[config.mk]
export PLATFORM = asap7
export DESIGN_NAME = lut_config_loader
export DESIGN_NICKNAME = d
export VERILOG_FILES = /design/src/rtl/lut_config_loader_pkg.sv /design/src/rtl/lut_config_loader_shift_reg.sv /design/src/rtl/lut_config_loader.sv
export SDC_FILE = /design/constraint.sdc
export NUM_CORES = 1
export LEC_CHECK = 0
export BUFFER_PORTS_ARGS = -buffer_cell BUFx2_ASAP7_75t_R
export CAP_MARGIN = 0
export CORE_UTILIZATION = 55
export CORNER = WC
export DETAILED_ROUTE_END_ITERATION = 8
export GPL_ROUTABILITY_DRIVEN = 0
export PLACE_DENSITY = 0.79
export REMOVE_ABC_BUFFERS = 1
export SLEW_MARGIN = 20
export SYNTH_ARGS = -nofsm -noshare
export SYNTH_HDL_FRONTEND = slang
export SYNTH_SLANG_ARGS = --single-unit
[constraint.sdc]
# times in ps, capacitances in fF
create_clock -name cclk -period 370 [get_ports cclk]
set_input_delay 18.5 -clock cclk [delete_from_list [all_inputs] [get_ports cclk]]
set_output_delay 18.5 -clock cclk [all_outputs]
set_load 1 [all_outputs]
[src/rtl/lut_config_loader_pkg.sv]
// Shared definitions for LUT configuration loaders: FSM states and the
// beat-count arithmetic derived from the LUT size and the beat width.
package lut_config_loader_pkg;

    typedef enum logic [2:0] {
        ST_IDLE,
        ST_LOAD,
        ST_COMMIT,
        ST_DONE,
        ST_ERROR
    } cfg_state_e;

    function automatic int calc_nbeats(input int mem_size, input int cfg_width);
        return mem_size / cfg_width;
    endfunction

    function automatic int calc_cnt_w(input int nbeats);
        return (nbeats > 1) ? $clog2(nbeats) : 1;
    endfunction

    function automatic bit width_divides(input int mem_size, input int cfg_width);
        return (cfg_width > 0) && ((mem_size % cfg_width) == 0);
    endfunction

endpackage

[src/rtl/lut_config_loader_shift_reg.sv]
// Right-shift register with enable and synchronous clear; new data enters at
// the top so the first beat shifted in ends up in the lowest slot.
module cfg_shift_reg #(
    parameter int WIDTH = 16,
    parameter int SHIFT = 1
) (
    input  logic             clk,
    input  logic             rst,
    input  logic             clr,
    input  logic             en,
    input  logic [SHIFT-1:0] din,
    output logic [WIDTH-1:0] q
);

    generate
        if (WIDTH == SHIFT) begin : g_single
            always_ff @(posedge clk) begin
                if (rst || clr)
                    q <= '0;
                else if (en)
                    q <= din;
            end
        end else begin : g_shift
            always_ff @(posedge clk) begin
                if (rst || clr)
                    q <= '0;
                else if (en)
                    q <= {din, q[WIDTH-1:SHIFT]};
            end
        end
    endgenerate

endmodule

[src/rtl/lut_config_loader.sv]
// Streams a LUT truth table in as CONFIG_WIDTH-bit beats, checks framing with
// cfg_last, and commits the assembled word to the LUT with a one-cycle cen.
module lut_config_loader
    import lut_config_loader_pkg::*;
#(
    parameter int INPUTS       = 4,
    parameter int MEM_SIZE     = 2 ** INPUTS,
    parameter int CONFIG_WIDTH = 1
) (
    input  logic                    cclk,
    input  logic                    rst,
    input  logic [CONFIG_WIDTH-1:0] cfg_data,
    input  logic                    cfg_valid,
    input  logic                    cfg_last,
    output logic                    cfg_ready,
    input  logic                    cfg_restart,
    output logic [MEM_SIZE-1:0]     config_out,
    output logic                    cen,
    output logic                    done,
    output logic                    error
);

    localparam int NBEATS = calc_nbeats(MEM_SIZE, CONFIG_WIDTH);
    localparam int CNT_W  = calc_cnt_w(NBEATS);
    localparam logic [CNT_W-1:0] LAST_CNT = CNT_W'(NBEATS - 1);

    generate
        if (!width_divides(MEM_SIZE, CONFIG_WIDTH)) begin : g_bad_width
            $error("lut_config_loader: MEM_SIZE must be a multiple of CONFIG_WIDTH");
        end
    endgenerate

    cfg_state_e       state_q, state_d;
    logic [CNT_W-1:0] cnt_q, cnt_d;
    logic             accept;
    logic             clr;

    assign accept = cfg_valid && cfg_ready;

    always_comb begin
        state_d   = state_q;
        cnt_d     = cnt_q;
        clr       = 1'b0;
        cfg_ready = 1'b0;
        case (state_q)
            ST_IDLE: begin
                cfg_ready = 1'b1;
                if (accept) begin
                    cnt_d = CNT_W'(1);
                    if (NBEATS == 1)
                        state_d = cfg_last ? ST_COMMIT : ST_ERROR;
                    else
                        state_d = cfg_last ? ST_ERROR : ST_LOAD;
                end
            end
            ST_LOAD: begin
                cfg_ready = 1'b1;
                if (accept) begin
                    cnt_d = cnt_q + CNT_W'(1);
                    if (cnt_q == LAST_CNT)
                        state_d = cfg_last ? ST_COMMIT : ST_ERROR;
                    else if (cfg_last)
                        state_d = ST_ERROR;
                end
            end
            ST_COMMIT: state_d = ST_DONE;
            ST_DONE, ST_ERROR: begin
                if (cfg_restart) begin
                    state_d = ST_IDLE;
                    cnt_d   = '0;
                    clr     = 1'b1;
                end
            end
            default: state_d = ST_IDLE;
        endcase
    end

    // Status strobes are registered from the next state so they line up
    // exactly with the state they describe and never glitch on inputs.
    always_ff @(posedge cclk) begin
        if (rst) begin
            state_q <= ST_IDLE;
            cnt_q   <= '0;
            cen     <= 1'b0;
            done    <= 1'b0;
            error   <= 1'b0;
        end else begin
            state_q <= state_d;
            cnt_q   <= cnt_d;
            cen     <= (state_d == ST_COMMIT);
            done    <= (state_d == ST_DONE);
            error   <= (state_d == ST_ERROR);
        end
    end

    cfg_shift_reg #(
        .WIDTH (MEM_SIZE),
        .SHIFT (CONFIG_WIDTH)
    ) u_shift (
        .clk (cclk),
        .rst (rst),
        .clr (clr),
        .en  (accept),
        .din (cfg_data),
        .q   (config_out)
    );

endmodule

== Yosys cells after proc, flatten, opt, wreduce, memory -nomap -nowiden ==
Cells that the tools add are included.
Widths: inputs -> output; s select.

* Add/sub/neg operators: 1
* $lt $le $gt $ge: 0
* Reduce and logical (&&, ||, !) cells: 7
* Multiply operators: 0
* Bitwise gates (word level): 0
* Shift operators: 0
* Muxes and demuxes: 15
* Divide/modulo/power cells: 0
* Eq/ne operators: 11

{| class="wikitable"
|+ Operators by type and width
! kind !! number
|-
| $mux 3 || 7
|-
| $eq 3x2->1 const B || 4
|-
| $mux 4 || 3
|-
| $pmux 3 s4 || 1
|-
| $pmux 4 s3 || 1
|-
| $eq 3x3->1 const B || 2
|-
| $ne 2x2->1 const B || 3
|-
| $add 4x1->4 const B || 1
|-
| $eq 4x4->1 const B || 1
|-
| $reduce_and 4->1 || 1
|-
| $reduce_or 2->1 || 2
|-
| $eq 3x1->1 const B || 1
|-
| $logic_not 3->1 || 1
|-
| $mux 1 || 3
|-
| $reduce_bool 3->1 || 1
|-
| $logic_and 1x1->1 || 1
|-
| $logic_or 1x1->1 || 1
|}

* Bits in read-only memories: 0
* Bits in registers: 26
* Output and inout port bits: 20
* Logic and storage cells: 40
* Input bits: 6
* Latch bits: 0
* Memories kept: 0
* RAM bits: 0

== Depth between registers and ports, before layout ==
Gate-level depths: netlist of run 1.

* Word-level depth: 7
* Gate-level depth with buffers: 7
* Depth with buffers taken out: 5

== Cells and area by module ==
From an unflattened synthesis of run 1, not the netlist that was laid out.

* Cell total of the unflattened synthesis: 155
* Area total of the unflattened synthesis: 19.741 sq um

{| class="wikitable"
|+ Modules (own cells, without submodules)
! module !! sequential area each (sq um) !! instances !! area each (sq um) !! cells each
|-
| cfg_shift_reg || 4.666 || 1 || 11.300 || 85
|-
| lut_config_loader || 2.624 || 1 || 8.442 || 70
|}

== Worst setup path before layout of run 1 ==
Ideal clock, no wire load.

* Path kind: flip-flop to flip-flop
* Start point: reg error (netlist name)
* End point: reg cnt_q[0]
* Setup slack: 40.0 ps
* Period minus slack after synthesis: 330.0 ps
* Path buffers: 2
* Data arrival time: 302.4 ps
* Data required time: 342.4 ps
* Stages on the path, launching flop included: 8
* Setup time: 27.6 ps
* Path through: DFFHQNx1 -> BUFx12f -> NAND2x2 -> INVx3 -> AO32x1 -> NAND2x1 -> OA211x2 -> BUFx2

{| class="wikitable"
|+ RTL lines
! what !! RTL line !! RTL
|-
| to (signal assigned) || lut_config_loader.sv:89 || <nowiki>cnt_q <= cnt_d;</nowiki>
|-
| to (decl) || lut_config_loader.sv:34 || <nowiki>logic [CNT_W-1:0] cnt_q, cnt_d;</nowiki>
|}

== Final worst setup path of run 1 ==
* Start point: reg state_q[1]
* End point: reg cnt_q[2]

* Cells in the longest elaborated chain, start to end: 6

{| class="wikitable"
|+ RTL lines
! what !! RTL line !! RTL
|-
| from (decl) || lut_config_loader.sv:33 || <nowiki>cfg_state_e state_q, state_d;</nowiki>
|-
| from (signal assigned) || lut_config_loader.sv:88 || <nowiki>state_q <= state_d;</nowiki>
|-
| $eq 3x1->1 or $logic_not 3->1 (tied branches) || lut_config_loader.sv:45 || <nowiki>case (state_q)</nowiki>
|-
| $reduce_or 2->1 (no line) || -- ||
|-
| $mux 1 || lut_config_loader.sv:45 ||
|-
| $logic_and 1x1->1 || lut_config_loader.sv:38 || <nowiki>assign accept = cfg_valid && cfg_ready;</nowiki>
|-
| $ne 2x2->1 (no line) || -- ||
|-
| $reduce_and 4->1 (no line) || -- ||
|}

Several ways; a longest one is shown, not always the timed one.
A chain may end at the register's enable or synchronous reset.

==> flow_summary.toml, run 1 <==
[route]
wire_per_inst_um = 1.358
drt-initial-drc-count = 39
wl_m4_um = 33
drtAntennaViolNets = 0
drt_drc_violations_left = 0
drt-m2-wl_um = 110
routed_wl_um = 311
drtPass1Iterations = 3
vias = 1399
viasPerCell = 6.109
route.m3.wl_um = 155

[final_layout]
mostFrequentLayoutCells = "42 x BUFx2, 24 x DFFHQNx1, 23 x INVx1"
synthToLayoutAreaGrowth_pct = 17.49
drive_above_1_share_pct = 40.11
stdcell_area_um2 = 21.94
diodes = 0
nNetsFinal = 194
nFillCells = 188
final_common_cell = "BUFx2"

[synth]
yosysSeqAreaShare_pct = 39.03
syn-instance-count = 155
synth-main-ff-cell = "DFFHQNx1"
ys_warn_count = 1
avgSynthCellArea_um2 = 0.1205
synth-seq-cells = 25
yosysUniqueCellTypes = 31
synth-async-reset-ratio_pct = 0
synth_area_um2 = 18.68

[floorplan]
fp-row-count = 21
fp.dieH_um = 7.827
die_area_um2 = 61.26
coreArea_um2 = 32.76
ios = 26
chipWidth_um = 7.827
start_util_pct = 57.01

[timing]
grt_setup_unrepaired = "no"
layout_setup_ws_ps = 9.766
final_max_slew_viol_count = 0
max_clock_freq_mhz = 2776
relSlewSlack_pct = 69.07
fin_crit_sh_pct = 97.36
setup_viol = 0
hold_slack_ps = 5.953
fin_skew_ps = 8.618
tightest_slew_ps = 98.97
min_period_ps = 360.2
fin_setup_tns_ps = 0
hold_viol = 0

[global_routing]
overflow = 0
grt_pass1_wl_um = 532
grt_max_degree = 18
grt_usage_pct = 6.676
grt_pass1_vias = 1312

[placed_design]
port_buffers = 25
dp_slack_ps = 18.93
post_dp_cell_area_um2 = 21.13
dp_hpwl_um = 232

[critical_path]
path_cells = "NAND2x2, INVx3, AO32x1, OR3x1, OAI21x1"
crit_type = "register to register"
crit_family = "flip-flops"
worst_setup_path_start_kind = "register"
crit_fanout = 6
worstPathRequired_ps = 420
max_stage_delay_ps = 135
cp.arrival_ps = 410
worst-path-buf-inv = 1
slowest_stage = "DFFHQNx2"
cp-end-kind = "register"

[power]
cellPowerDensity_nw_per_um2 = 4963
ir_drop_mv = 4.190
p_leak_nw = 300.4
finalPower_mw = 0.1089

[clock_network]
cts-htree-levels = 1
cts_tree = "done"
cts-root-buf = "BUFx2"
post-cts-setup-buffers = 0
clk_pin_slew_ps = 65
insertion_delay_ps = 73
clock_sinks = 25
numCtsBuffers = 3
clockBufferDepth = 2

[hold_path]
min_path_type = "input pin to register"

[job]
cap_violations = 0

[outcome]
outcome = "complete, no violations"
## cells in the mapped netlist, drive strengths merged (2+ instances only)
cell type  instances  share of area (%)
OR5                3                1.9
OR4                2                1.1
OA21               3                1.6
AND2              18                8.4
DFFHQN            25                 39
AND4               3                1.7
AND3              19                9.5
BUF               11                6.0
NOR2               4                1.9
AO21              19                8.9
OA211              2                1.2
OAI21              4                2.5
NAND2              8                4.1
INV               26                6.4
## worst min-delay path, stage by stage
cell and delay [ps]:
BUFx2 33, AND4x2 32, BUFx2 27
## kinds of logic after synthesis
kind of cell	synth area share, %
and+or+nand+nor	31.23
xor gates and xnor gates	0.8587
buffers and inverters	12.41
AOI/OAI and AO/OA	16.47
DFF	39.03
## timing repair
item / in CTS / in global routing
resized for setup: 0 / 1
endpoints found under the hold margin: 3 / 0
endpoints found under the setup margin: 0 / 14
hold buffers: 7 / 0
## layout make-up
cell class                 count  area, um2  share of cell area [%]
clock buffer                   4     0.2916                   1.329
multi-input combinational     93      9.069                   41.33
inverter                      26      1.196                   5.449
timing repair buffer          39      2.858                   13.02
sequential                    25      7.305                   33.29
tap                           42      1.225                   5.581
## where the power goes
part	internal (mW)	total [mW]	switching (mW)
Sequential	0.0641	0.0656	0.00147
Clock	0.00861	0.0265	0.0179
Combinational	0.00718	0.0168	0.00942
Total	0.0798	0.109	0.0288
## final timing paths
check / endpoint / cells past startpoint / from / slack [ps]
hold / removal: cen / 3 / cfg_valid / 6
setup / recovery: cnt_q[2] / 5 / state_q[1] / 10
setup reg to reg: cnt_q[2] / 5 / state_q[1] / 10
hold reg to reg: cnt_q[3] / 1 / cnt_q[3] / 87
## layer usage
metal	part of all wire (%)	track usage (%)	vias up
M1	-	-	570
M6	0	0	0
M3	50	13.65	96
M2	35	14.91	716
M5	3.5	2.089	0
M7	0	0	-
M4	11	1.944	17
## metrics by stage
stage / util, % / std cells
after detailed placement: 64.49 / 218
after floorplan: - / 144
after CTS: 66.93 / 229
after global placement: 64.49 / 218
after global routing: 66.98 / 229
final: 66.98 / 229
## sequential cells by signal, indices dropped and copies added (netlist names)
name / flops
cen: 1
cnt_q: 4
done: 1
error: 1
state_q: 2
u_shift.q: 16
Power figures use the tool's default switching activity.
==> run 2, diff against run 1 <==
--- a/config.mk
+++ b/config.mk
@@ -7,11 +7,11 @@
 export LEC_CHECK = 0
 export BUFFER_PORTS_ARGS = -buffer_cell BUFx2_ASAP7_75t_R
 export CAP_MARGIN = 0
-export CORE_UTILIZATION = 55
+export CORE_UTILIZATION = 35
 export CORNER = WC
 export DETAILED_ROUTE_END_ITERATION = 8
 export GPL_ROUTABILITY_DRIVEN = 0
-export PLACE_DENSITY = 0.79
+export PLACE_DENSITY = 0.55
 export REMOVE_ABC_BUFFERS = 1
 export SLEW_MARGIN = 20
 export SYNTH_ARGS = -nofsm -noshare
==> run 2 against run 1 <==
  * Non-clock buffer count unchanged
  * Count of clock-buffer cells in the layout stayed put
  * Clock skew up 0.50 ps
  * Critical path depth unchanged
  * Global-route usage is 1.7 points lower
  * Sequential share of layout area down 1.0 points
  * Largest power group unchanged
==> flow_summary.toml, run 2 (synthesis results as in run 1) <==
[outcome]
outcome = "complete, no violations"

[final_layout]
reg_top3 = "u_shift.q x16, cnt_q x4, state_q x2"
final_common_cell = "BUFx2"
mostFrequentLayoutCells = "40 x BUFx2, 24 x DFFHQNx1, 23 x INVx1"
nFillCells = 288
nNetsFinal = 194
fin_util_pct = 44.58
synthToLayoutAreaGrowth_pct = 21.23
diodes = 0
largest_register_ffs = 16
drive_above_1_share_pct = 40.11
top_register = "u_shift.q"

[timing]
max_clock_freq_mhz = 2770
final_max_slew_viol_count = 0
hold_viol = 0
grt_setup_unrepaired = "no"
tightest_slew_ps = 98.70
layout_setup_ws_ps = 9.010
min_period_ps = 361.0
fin_skew_ps = 9.115
fin_setup_tns_ps = 0
setup_viol = 0
relSlewSlack_pct = 69.16
fin_crit_sh_pct = 97.56

[route]
wire_per_inst_um = 1.397
wl_m4_um = 19
drtAntennaViolNets = 0
viasPerCell = 5.644
drt_drc_violations_left = 0
drtPass1Iterations = 2
vias = 1349
drt-m2-wl_um = 139
route.m3.wl_um = 161
routed_wl_um = 334
drt-initial-drc-count = 41

[floorplan]
die_area_um2 = 86.56
fp.dieH_um = 9.304
chipWidth_um = 9.304
coreArea_um2 = 50.80
fp-row-count = 26
ios = 26
start_util_pct = 36.77

[hold_path]
hold_start = "cfg_data"
min_path_type = "input pin to register"

[clock_network]
cts_tree = "done"
clockBufferDepth = 2
cts-root-buf = "BUFx2"
cts-htree-levels = 1
insertion_delay_ps = 77
clock_sinks = 25
numCtsBuffers = 3
clk_pin_slew_ps = 73

[power]
ir_drop_mv = 2.222
p_leak_nw = 309.6
cellPowerDensity_nw_per_um2 = 5779
finalPower_mw = 0.1308

[job]
cap_violations = 0

[global_routing]
grt_use_m3_pct = 9.772
grt_max_degree = 18
overflow = 0
grt_pass1_vias = 1314
grt_pass1_wl_um = 563
m4_usage_pct = 1.453
grt_most_used_layer = "M2"
grt_use_m2_pct = 10.93
grt_usage_pct = 4.954

[critical_path]
worst_setup_path_start_kind = "register"
crit_fanout = 6
cp.arrival_ps = 418
cp-end-kind = "register"
startpoint = "state_q[1]"
crit_type = "register to register"
timing.rr.start = "state_q[1]"
worstPathRequired_ps = 427

[placed_design]
dp_hpwl_um = 242.1
port_buffers = 25
dp_slack_ps = 14.13
-- run 2: final timing paths --
| check | endpoint | slack [ps] | cells past startpoint |
|---|---|---|---|
| worst max-delay path | cnt_q[3] | 9 | 5 |
| worst min-delay path | u_shift.q[15] | 7 | 4 |
| worst max register to register | cnt_q[3] | 9 | 5 |
| worst min register to register | cnt_q[3] | 85 | 1 |
-- run 2: metal layers --
metal  share of wire, %  vias up
M1                    -      570
M2                   42      708
M3                   48       57
M4                  5.7       14
M5                  3.9        0
M6                    0        0
M7                    0        -
-- run 2: area by class of cell --
class | count | area [um2] | share of cell area, %
Tap cell | 52 | 1.516 | 6.697
Sequential cell | 25 | 7.305 | 32.26
Clock buffer | 4 | 0.6561 | 2.898
Timing Repair Buffer | 39 | 2.901 | 12.81
Inverter | 26 | 1.196 | 5.280
Multi-Input combinational cell | 93 | 9.069 | 40.05
-- run 2: worst max-delay path, cell delays in order, from the launching register on --
cell	delay (ps)
DFFHQNx2	136
NAND2x2	43
INVx3	20
AO32x1	57
OR3x1	64
OAI21x1	23
-- run 2: stage by stage --
stage / hold WS (ps) / std cells / area (um2)
global route: 2.383 / 239 / 22.64
global placement: 57.78 / 228 / 21.46
floorplan: 10.91 / 144 / 17.55
detailed placement: 58.08 / 228 / 21.46
finish: 6.675 / 239 / 22.64
CTS: 0.3720 / 238 / 22.56
-- run 2: repair_timing --
item / in CTS / in global routing
resized for setup: 0 / 1
hold endpoints to repair: 4 / 1
hold buffers: 6 / 1
setup endpoints to repair: 0 / 3
setup buffers: 0 / 0
-- run 2: where the power goes --
group	switching [mW]	internal [mW]
Sequential	0.00119	0.0641
Combinational	0.00980	0.00743
Clock	0.0202	0.0278
==> run 3, diff against run 2 <==
--- a/config.mk
+++ b/config.mk
@@ -11,6 +11,7 @@
 export CORNER = WC
 export DETAILED_ROUTE_END_ITERATION = 8
 export GPL_ROUTABILITY_DRIVEN = 0
+export GPL_TIMING_DRIVEN = 0
 export PLACE_DENSITY = 0.55
 export REMOVE_ABC_BUFFERS = 1
 export SLEW_MARGIN = 20
==> run 3 against run 2 <==
  * Count of clock-buffer cells in the layout stayed put
  * Via count down 0.96%
  * Worst hold slack improved by 0.88 ps
  * Critical endpoint is now cnt_q[2]
  * Register-to-register slack better by 3 ps
  * Cell count up 0.42%
  * Sequential share of layout area up 0.066 points
  * Largest power group unchanged
  * Cell area rose by 0.19%
  * First-iteration DRC count down 9.8%
  * Highest routed layer unchanged
  * Critical path type unchanged
  * Setup slack improved by 3.1 ps
==> flow_summary.toml, run 3 (synthesis results as in run 1) <==
[clock_network]
clk_pin_slew_ps = 66
cts_tree = "done"
cts-root-buf = "BUFx2"
numCtsBuffers = 3
clockBufferDepth = 2
clock_sinks = 25
insertion_delay_ps = 74
cts-htree-levels = 1

[critical_path]
crit_fanout = 18
slowest_stage = "DFFHQNx2"
worstPathRequired_ps = 421
cp.arrival_ps = 409
path_cells = "BUFx6f, NAND3x2, OR4x1, OA21x2, OAI21x1"
cp-end-kind = "register"
worst_setup_path_start_kind = "register"
crit_type = "register to register"
max_stage_delay_ps = 115

[global_routing]
grt_usage_pct = 4.920
grt_pass1_vias = 1272
overflow = 0
grt_max_degree = 20
grt_pass1_wl_um = 548

[floorplan]
start_util_pct = 36.77
fp-row-count = 26
ios = 26
chipWidth_um = 9.304
fp.dieH_um = 9.304
die_area_um2 = 86.56
coreArea_um2 = 50.80

[final_layout]
final_common_cell = "BUFx2"
mostFrequentLayoutCells = "40 x BUFx2, 23 x INVx1, 22 x DFFHQNx1"
drive_above_1_share_pct = 42.02
largest_register_ffs = 16
reg_top3 = "u_shift.q x16, cnt_q x4, state_q x2"
diodes = 0
nNetsFinal = 195
top_register = "u_shift.q"
synthToLayoutAreaGrowth_pct = 21.47
stdcell_area_um2 = 22.69

[power]
p_switching_mw = 0.02978
p_leak_nw = 312.6
finalPower_mw = 0.1107
p_int_mw = 0.08060
power_frac_comb_pct = 16.1
cellPowerDensity_nw_per_um2 = 4879
swShare_pct = 26.90
seq_power_share_pct = 59.5
ir_drop_mv = 1.277
clkPwrFrac_pct = 24.4

[route]
routed_wl_um = 339
viasPerCell = 5.567
drt-m2-wl_um = 141
wire_per_inst_um = 1.413
drtAntennaViolNets = 0
drtPass1Iterations = 3
route.m3.wl_um = 166
wl_m4_um = 19
drt_drc_violations_left = 0
drt-initial-drc-count = 37
highest_layer = "M5"
vias = 1336

[placed_design]
port_buffers = 25
dp_slack_ps = -50.68
post_dp_cell_area_um2 = 20.89
dp_hpwl_um = 234.2

[timing]
relSlewSlack_pct = 65.15
grt_setup_unrepaired = "no"
fin_crit_sh_pct = 96.72
min_period_ps = 357.9
fin_skew_ps = 7.798
hold_viol = 0
final_max_slew_viol_count = 0
layout_setup_ws_ps = 12.15
tightest_slew_ps = 111.5
setup_viol = 0
max_clock_freq_mhz = 2794

[outcome]
outcome = "complete, no violations"

[job]
cap_violations = 0

[hold_path]
min_path_type = "input pin to register"
run 3: changes by cell type in the layout (fill, tap and decap cells not counted):
cell and change:
BUFx24 -1, BUFx5 -1, BUFx6f +3, DFFHQNx1 -2, DFFHQNx2 +2, NAND3x1 -1
NAND3x2 +1
run 3: power groups by stage:
stage,combinational [mW],sequential [mW],clock (mW)
3_5_place_dp,0.0146,0.0688,0
3_3_place_gp,0.0145,0.0688,0
6_report,0.0178,0.0658,0.0270
5_1_grt,0.0189,0.0660,0.0292
2_1_floorplan,0.0106,0.0685,0
4_1_cts,0.0181,0.0658,0.0279
run 3: layout make-up:
| class | count | area [um2] |
|---|---|---|
| inverters | 26 | 1.196 |
| multi-input cells | 93 | 9.200 |
| well taps | 52 | 1.516 |
| repair buffers | 40 | 3.149 |
| flip-flops and latches | 25 | 7.334 |
| clock buffers | 4 | 0.2916 |
| fillers | 292 | 28.11 |
run 3: path summary, 6_finish.rpt:
check | cells after the start | slack (ps) | startpoint | end
max | 5 | 12 | error | cnt_q[2]
min | 3 | 8 | cfg_valid | cen
min reg2reg | 1 | 88 | cnt_q[3] | cnt_q[3]
max reg2reg | 5 | 12 | error | cnt_q[2]
run 3: timing repair:
action                                  CTS  global route
hold buffers                              7             0
hold endpoints to repair                  4             0
endpoints found under the setup margin   21             2
pin swaps                                 1             1
setup buffers                             6             2
resized for setup                         4             0
run 3: stage by stage:
step	util (%)	std cells	setup TNS, ps	hold WS [ps]
CTS	44.23	238	0	4.297
floorplan	-	144	-35.46	10.91
detailed placement	41.13	221	-443.5	56.51
global route	44.66	240	0	2.732
finish	44.66	240	0	7.555
global placement	41.13	221	-340.4	57.63
run 3: critical path, delay by kind of cell, from the launching register on:
kind / cells / cell delay [ps]
simple gates: 2 / 122
flops: 1 / 115
compound gates: 2 / 58
buf+inv: 1 / 38
run 3: per-layer routing:
| layer | vias to the layer above | track usage, % |
|---|---|---|
| M4 | 16 | 1.547 |
| M1 | 572 | - |
| M3 | 56 | 10.28 |
| M2 | 692 | 10.21 |
| M7 | - | 0 |
| M6 | 0 | 0 |
| M5 | 0 | 1.762 |
